<file path="src/rtl/full_subtractor_pkg.sv">
// Shared constants, result bundle and overflow helper for the full_subtractor block.
package full_subtractor_pkg;

  localparam int FS_DEFAULT_WIDTH = 1;
  localparam int FS_MAX_WIDTH     = 64;

  // Registered result; diff is sized for the widest legal build, upper bits stay zero.
  typedef struct packed {
    logic [FS_MAX_WIDTH-1:0] diff;
    logic                    borrow;
    logic                    ovf;
  } fs_result_t;

  // Signed overflow of a - b: operand signs differ and the result sign flipped away from a.
  function automatic logic fs_ovf(input logic a_msb, input logic b_msb, input logic d_msb);
    return (a_msb ^ b_msb) & (d_msb ^ a_msb);
  endfunction

endpackage

</file>
<file path="src/rtl/fs_cell.sv">
// Gate-level 1-bit full subtractor: d = a - b - bin, with borrow-out.
module fs_cell (
  input  logic a,
  input  logic b,
  input  logic bin,
  output logic d,
  output logic bout
);

  assign d    = a ^ b ^ bin;
  assign bout = (~a & (b | bin)) | (b & bin);

endmodule

</file>
<file path="src/rtl/full_subtractor.sv">
// Registered ripple-borrow subtractor D = A - B - C with borrow-out Bo, one cycle latency.
// Define FULL_SUBTRACTOR_OVF_EN to add the registered signed-overflow output V.
module full_subtractor
  import full_subtractor_pkg::*;
#(
  parameter int WIDTH = FS_DEFAULT_WIDTH
) (
  input  logic             clk,
  input  logic             rst,
  input  logic             in_valid,
  input  logic [WIDTH-1:0] A,
  input  logic [WIDTH-1:0] B,
  input  logic             C,
  output logic             out_valid,
  output logic [WIDTH-1:0] D,
  output logic             Bo
`ifdef FULL_SUBTRACTOR_OVF_EN
  ,
  output logic             V
`endif
);

  if (WIDTH < 1 || WIDTH > FS_MAX_WIDTH) begin : g_width_chk
    $error("full_subtractor: WIDTH out of range 1..64");
  end

  logic [WIDTH:0]   bchain;
  logic [WIDTH-1:0] d_comb;
  fs_result_t       res_d, res_q;

  assign bchain[0] = C;

  for (genvar g = 0; g < WIDTH; g++) begin : g_cell
    fs_cell u_cell (
      .a    (A[g]),
      .b    (B[g]),
      .bin  (bchain[g]),
      .d    (d_comb[g]),
      .bout (bchain[g+1])
    );
  end

  always_comb begin
    res_d                   = '0;
    res_d.diff[WIDTH-1:0]   = d_comb;
    res_d.borrow            = bchain[WIDTH];
`ifdef FULL_SUBTRACTOR_OVF_EN
    res_d.ovf               = fs_ovf(A[WIDTH-1], B[WIDTH-1], d_comb[WIDTH-1]);
`endif
  end

  // Load only on in_valid so idle-cycle inputs (possibly X) never reach the result.
  always_ff @(posedge clk) begin
    if (rst) begin
      res_q     <= '0;
      out_valid <= 1'b0;
    end else begin
      out_valid <= in_valid;
      if (in_valid) res_q <= res_d;
    end
  end

  assign D  = res_q.diff[WIDTH-1:0];
  assign Bo = res_q.borrow;
`ifdef FULL_SUBTRACTOR_OVF_EN
  assign V  = res_q.ovf;
`endif

  // Upper diff bits (and ovf when V is absent) are constant zero by construction.
  logic unused_res;
  assign unused_res = ^{res_q.diff, res_q.ovf};

endmodule

</file>
<file path="config.mk">
export PLATFORM = ihp-sg13g2
export DESIGN_NAME = full_subtractor
export DESIGN_NICKNAME = d
export VERILOG_FILES = /design/src/rtl/full_subtractor_pkg.sv /design/src/rtl/fs_cell.sv /design/src/rtl/full_subtractor.sv
export SDC_FILE = /design/constraint.sdc
export NUM_CORES = 1
export LEC_CHECK = 0
export BUFFER_PORTS_ARGS = -buffer_cell sg13g2_buf_2
export CORE_AREA = 20 20 83 86
export CTS_BUF_LIST = sg13g2_buf_4
export DETAILED_ROUTE_END_ITERATION = 10
export DIE_AREA = 0 0 103 106
export GPL_ROUTABILITY_DRIVEN = 0
export SLEW_MARGIN = 25
export SYNTH_ARGS = -nofsm -noshare
export SYNTH_HDL_FRONTEND = slang
export SYNTH_SLANG_ARGS = --single-unit
</file>
<file path="constraint.sdc">
create_clock -name clk -period 1.55 [get_ports clk]
set_clock_uncertainty 0.05 [all_clocks]
set_input_delay 0.31 -clock clk [delete_from_list [all_inputs] [get_ports clk]]
set_output_delay 0.31 -clock clk [all_outputs]
set_load 0.005 [all_outputs]
</file>
==> out/qor.json, run 1 <==
{
  "result_of_the_run": "complete, no violations",
  "grt_max_degree": 5,
  "clock.fmax_mhz": 1280,
  "port_buffers": 8,
  "first_global_vias": 159,
  "holdCritPathClass": "input port to register",
  "coreArea_um2": 3770,
  "leakagePower_nw": 209,
  "global_route.usage.total": 0.0110,
  "cts_hold_repair.buffers": 0,
  "fanout_violations": 0,
  "postSynth.topFlopCell": "sg13g2_dfrbpq_1",
  "finalHoldViolations": 0,
  "syn-mean-instance-area_um2": 16.2,
  "yosysWarnings": 1,
  "drt-pass1-iter-count": 2,
  "relSlewSlack": 0.966,
  "row_count": 16,
  "finalSetupViolations": 0,
  "routed_via_density": 4.61,
  "proportion_of_power_drawn_by_flip_flops_and_latches": 0.493,
  "starting_density_of_the_core": 0.0731,
  "antennaDiodeCount": 0,
  "synth_largest_area_cell": "sg13g2_dfrbpq_1",
  "floorplan.die_area_um2": 10900,
  "crit_arrival_ns": 0.42,
  "setup_tns_ns": 0,
  "postCtsResizedCells": 0,
  "design.final.nets": 38,
  "multi_input_area_um2": 111,
  "drc_errors": 0,
  "antenna_violating_nets_post_route": 0,
  "seqCellArea_um2": 147,
  "wl_metal2_um": 218,
  "nWellTaps": 0,
  "synthTopCellsByCount": "sg13g2_dfrbpq_1 (3), sg13g2_a21oi_1 (2), sg13g2_inv_1 (2), sg13g2_nand3_1 (2)",
  "grt_pass1_wl_um": 1050,
  "timing.critical_path.required_ns": 1.19,
  "cell_internal_pwr_w": 0.000193,
  "globalRoute.totalOverflow": 0,
  "netSwitchingFraction": 0.155,
  "timing.critical_path.max_delay_family": "flip-flops",
  "n_fill_cell": 296,
  "tritoncts": "done",
  "cts_inserted_buffers": 3,
  "max-vdd-ir-drop_v": 0.00469,
  "reg2reg_from": "Bo",
  "place.detailed.hpwl_um": 583,
  "yosys-top-cells-area": "sg13g2_dfrbpq_1 (53%), sg13g2_a21oi_1 (6.6%), sg13g2_nand3_1 (6.6%), sg13g2_or4_1 (5.3%), sg13g2_xnor2_1 (5.3%)",
  "power.density_cell_area_nw_per_um2": 554,
  "worstSkewPairLatency_ns": 0.15,
  "route.metal4.wl_um": 0,
  "top_level_ports": 9,
  "dr_wl_metal3_um": 460,
  "die_h_um": 106,
  "drv_slew": 0,
  "worstPathMaxFanout": 2,
  "critPathMaxStageDelay_ns": 0.19,
  "crit_path_top_delay_cell": "sg13g2_dfrbpq_1",
  "synth_top_cell_area_share": 0.533,
  "synth-seq-cells": 3,
  "syn-instance-count": 17,
  "critical_path_class": "register to output pin",
  "fin_crit_ns": 0.783,
  "timing.critical_path.buf_inv": 1,
  "min_from": "rst",
  "starting_drc_count_in_detailed_routing": 3,
  "syn_area_um2": 276,
  "clkSinkCount": 3,
  "post-synth-top-count-cell": "sg13g2_dfrbpq_1",
  "startpoint_type": "register",
  "drive_above_1_share": 0.355,
  "initial_antenna_violation_count": 0,
  "detail_route.wirelength_um": 679,
  "detailed_place.area_um2": 363,
  "cts_setup_buffers": 0,
  "final_min_period_over_clock_period": 0.505,
  "worst_slew_pin_slew_ns": 0.0844,
  "area_growth_syn_to_layout_pct": 49.3,
  "distinct_cells_synth": 12,
  "max-cap-violations": 0,
  "path_cells": "buf_2",
  "yosysSeqAreaShare": 0.533,
  "cts-root-buf": "sg13g2_buf_4",
  "timing.critical_path.from": "D",
  "endpoint_kind": "output pin",
  "fin_area_um2": 412,
  "routed-via-count": 143,
  "comb_power_share": 0.083,
  "clock_power_share": 0.424,
  "route.detailed.wl_per_inst_um": 21.9,
  "switchingPower_w": 0.0000353,
  "clockBufferDepth": 2,
  "clk_pin_slew_ns": 0.03,
  "rsz0062_at_grt": "no",
  "htree_num_levels": 1,
  "die-width_um": 103
}
-- worst register-to-register path, delay by kind of cell, from the launching register on --
family	cells	stage delay (ns)
AOI/OAI and AO/OA	2	0.13
DFF	1	0.18
-- layout by cell type, fill, tap and decap left out, drive strengths merged --
master / count
a21oi: 2
buf: 11
dfrbpq: 3
inv: 3
nand2b: 1
nand3: 2
nand4: 1
nor2: 1
nor2b: 1
o21ai: 1
or4: 1
tiehi: 3
xnor2: 1
-- through the flow --
step | utilization | setup slack, ns | hold slack [ns] | power, W | instances
6_report | 0.109 | 0.767 | 0.237 | 0.000228 | 31
4_1_cts | 0.109 | 0.750 | 0.238 | 0.000231 | 31
2_1_floorplan | - | 0.796 | 0.254 | 0.000120 | 19
3_3_place_gp | 0.0962 | 0.709 | 0.263 | 0.000132 | 27
5_1_grt | 0.109 | 0.727 | 0.246 | 0.000241 | 31
3_5_place_dp | 0.0962 | 0.702 | 0.278 | 0.000133 | 27
-- final cells by class --
type	count	share of cell area
clock buffer	3	0.106
clock inverter	1	0.0132
inverter	2	0.0264
multi-input combinational	11	0.269
sequential	3	0.357
tie	3	0.0529
timing repair buffer	8	0.176
-- sequential cells by signal, indices dropped and copies added (netlist names) --
signal and flops:
out_valid 1, Bo 1, D 1
-- worst paths after layout --
check | to | slack (ns) | cells after the start
hold reg to reg | Bo | 0.28 | 2
hold / removal | out_valid | 0.24 | 2
setup reg to reg | Bo | 1.06 | 2
setup / recovery | D | 0.77 | 1
-- routing by layer --
metal	track usage	vias up	part of all wire
Metal1	-	85	-
Metal2	0.0152	58	0.32
Metal3	0.0267	0	0.68
Metal4	0	0	0
Metal5	0	-	0
-- kinds of logic after synthesis --
| group | share of synthesized area |
|---|---|
| XOR/XNOR | 0.0526 |
| buffers and inverters | 0.0395 |
| other | 0.0263 |
| flip-flops | 0.533 |
| AO/OA/AOI/OAI | 0.0987 |
| AND/OR/NAND/NOR | 0.250 |
-- power groups by stage --
stage                       logic, W  clock network (W)  registers [W]
final                      0.0000188          0.0000968       0.000113
after CTS                  0.0000193          0.0000994       0.000113
after detailed placement   0.0000192                  0       0.000113
after global routing       0.0000216           0.000106       0.000113
after global placement     0.0000186                  0       0.000113
after floorplan           0.00000736                  0       0.000113
No activity file was read; power rests on OpenSTA's default activity.
==> run 2: changes to the inputs <==
- ABC_AREA: default -> 1
- clock period: 1.55 -> 0.8 ns (I/O delays scaled with it)
==> out/qor.json, run 2 <==
{
  "setup_tns_ns": 0,
  "cts_hold_repair.buffers": 0,
  "cts_inserted_buffers": 3,
  "postCtsResizedCells": 0,
  "cell_internal_pwr_w": 0.000373,
  "antenna_violating_nets_post_route": 0,
  "critPathMaxStageDelay_ns": 0.19,
  "detail_route.wirelength_um": 717,
  "worst_slew_pin_slew_ns": 0.0992,
  "global_route.usage.total": 0.0114,
  "routed_via_density": 4.64,
  "route.detailed.wl_per_inst_um": 19.9,
  "path_cells": "buf_2",
  "finalSetupViolations": 0,
  "initial_antenna_violation_count": 0,
  "htree_num_levels": 1,
  "result_of_the_run": "complete, no violations",
  "n_fill_cell": 290,
  "postSynth.topFlopCell": "sg13g2_dfrbpq_1",
  "post-synth-top-count-cell": "sg13g2_nand2_1",
  "first_global_vias": 194,
  "finalWorstSetupSlack_ns": 0.159,
  "syn_area_um2": 308,
  "starting_drc_count_in_detailed_routing": 25,
  "grt_max_degree": 6,
  "leading_cell_type_in_the_layout_fill_and_taps_excluded": "sg13g2_buf_2",
  "detailed_place.area_um2": 396,
  "distinct_cells_synth": 13,
  "timing.critical_path.max_delay_family": "flip-flops",
  "relSlewSlack": 0.960,
  "synth_top_cell_area_share": 0.477,
  "ff2ff_setup_slack_ns": 0.30,
  "max-cap-violations": 0,
  "globalRoute.totalOverflow": 0,
  "coreArea_um2": 3770,
  "final.hold.worst_slack_ns": 0.0923,
  "drc_errors": 0,
  "worstSkewPairLatency_ns": 0.15,
  "comb_power_share": 0.097,
  "yosysSeqAreaShare": 0.477,
  "startpoint_type": "register",
  "worstPathMaxFanout": 2,
  "yosys-top-cells-area": "sg13g2_dfrbpq_1 (48%), sg13g2_nand2_1 (9.4%), sg13g2_o21ai_1 (5.9%), sg13g2_inv_1 (5.3%), sg13g2_a21oi_2 (4.7%)",
  "commonest_non_fill_non_tap_cells_in_the_layout": "sg13g2_buf_2 (8), sg13g2_inv_1 (4), sg13g2_nand2_1 (4)",
  "fanout_violations": 0,
  "die-width_um": 103,
  "row_count": 16,
  "clkSinkCount": 3,
  "place_worst_setup_slack_ns": 0.121,
  "port_buffers": 8,
  "grt_pass1_wl_um": 1100,
  "proportion_of_power_drawn_by_flip_flops_and_latches": 0.481,
  "switchingPower_w": 0.0000770,
  "netSwitchingFraction": 0.171,
  "clock.fmax_mhz": 1560,
  "rsz0062_at_grt": "no",
  "yosysWarnings": 1,
  "max-vdd-ir-drop_v": 0.00338,
  "starting_density_of_the_core": 0.0817,
  "drv_slew": 0,
  "clock_power_share": 0.422,
  "timing.critical_path.buf_inv": 1,
  "cts-root-buf": "sg13g2_buf_4",
  "syn-mean-instance-area_um2": 14.0,
  "crit_arrival_ns": 0.43,
  "die_h_um": 106,
  "cts_setup_buffers": 0,
  "timing.critical_path.required_ns": 0.59,
  "top_level_ports": 9,
  "clockBufferDepth": 2,
  "synth_largest_area_cell": "sg13g2_dfrbpq_1",
  "place.detailed.hpwl_um": 599,
  "crit_path_top_delay_cell": "sg13g2_dfrbpq_1",
  "power.density_cell_area_nw_per_um2": 1010,
  "antennaDiodeCount": 0,
  "synth-seq-cells": 3,
  "critical_path_class": "register to output pin",
  "drt-pass1-iter-count": 2,
  "tritoncts": "done",
  "design.final.nets": 43,
  "area_growth_syn_to_layout_pct": 44.1,
  "endpoint_kind": "output pin",
  "routed-via-count": 167,
  "syn-instance-count": 22,
  "final_total_power_w": 0.000450,
  "clk_pin_slew_ns": 0.03,
  "drive_above_1_share": 0.389,
  "holdCritPathClass": "input port to register",
  "fin_crit_ns": 0.641,
  "nWellTaps": 0,
  "fin_area_um2": 445,
  "finalHoldViolations": 0,
  "synthTopCellsByCount": "sg13g2_nand2_1 (4), sg13g2_dfrbpq_1 (3), sg13g2_inv_1 (3)",
  "final_min_period_over_clock_period": 0.801,
  "floorplan.die_area_um2": 10900,
  "leakagePower_nw": 208
}
-- run 2: layout make-up --
type,count,area (µm²),share of cell area
repair buffers,8,72.6,0.163
tie cells,3,21.8,0.0490
inverters,5,34.5,0.0776
clock inverters,1,5.44,0.0122
multi-input cells,13,120,0.269
flip-flops and latches,3,147,0.331
clock buffers,3,43.5,0.0980
-- run 2: worst paths after layout --
path	startpoint	to	cells after the start
max	Bo	Bo	1
min	rst	Bo	2
max reg2reg	D	D	2
min reg2reg	Bo	Bo	2
-- run 2: cells by family (layout without fill, tap and decap cells) --
family | Yosys count | count (layout) | share of synthesized area
compound gates | 5 | 5 | 0.170
other cells | 1 | 3 | 0.0235
xor+xnor | 1 | 1 | 0.0471
simple gates | 7 | 7 | 0.171
flops | 3 | 3 | 0.477
buf+inv | 5 | 17 | 0.112
-- run 2: through the flow --
stage,util,std cells
CTS,0.118,36
detailed placement,0.105,32
global placement,0.105,32
global route,0.118,36
floorplan,-,24
finish,0.118,36
-- run 2: metal layers --
layer	wire, µm	GRT usage	up-vias
Metal1	-	-	95
Metal4	0	0	0
Metal2	207	0.0152	72
Metal3	510	0.0280	0
Metal5	0	0	-
-- run 2: power by group through the flow --
stage	clock [W]	combinational, W	sequential [W]
2_1_floorplan	0	0.0000187	0.000217
6_report	0.000190	0.0000437	0.000216
4_1_cts	0.000197	0.0000436	0.000217
5_1_grt	0.000208	0.0000494	0.000217
3_3_place_gp	0	0.0000414	0.000218
3_5_place_dp	0	0.0000434	0.000218
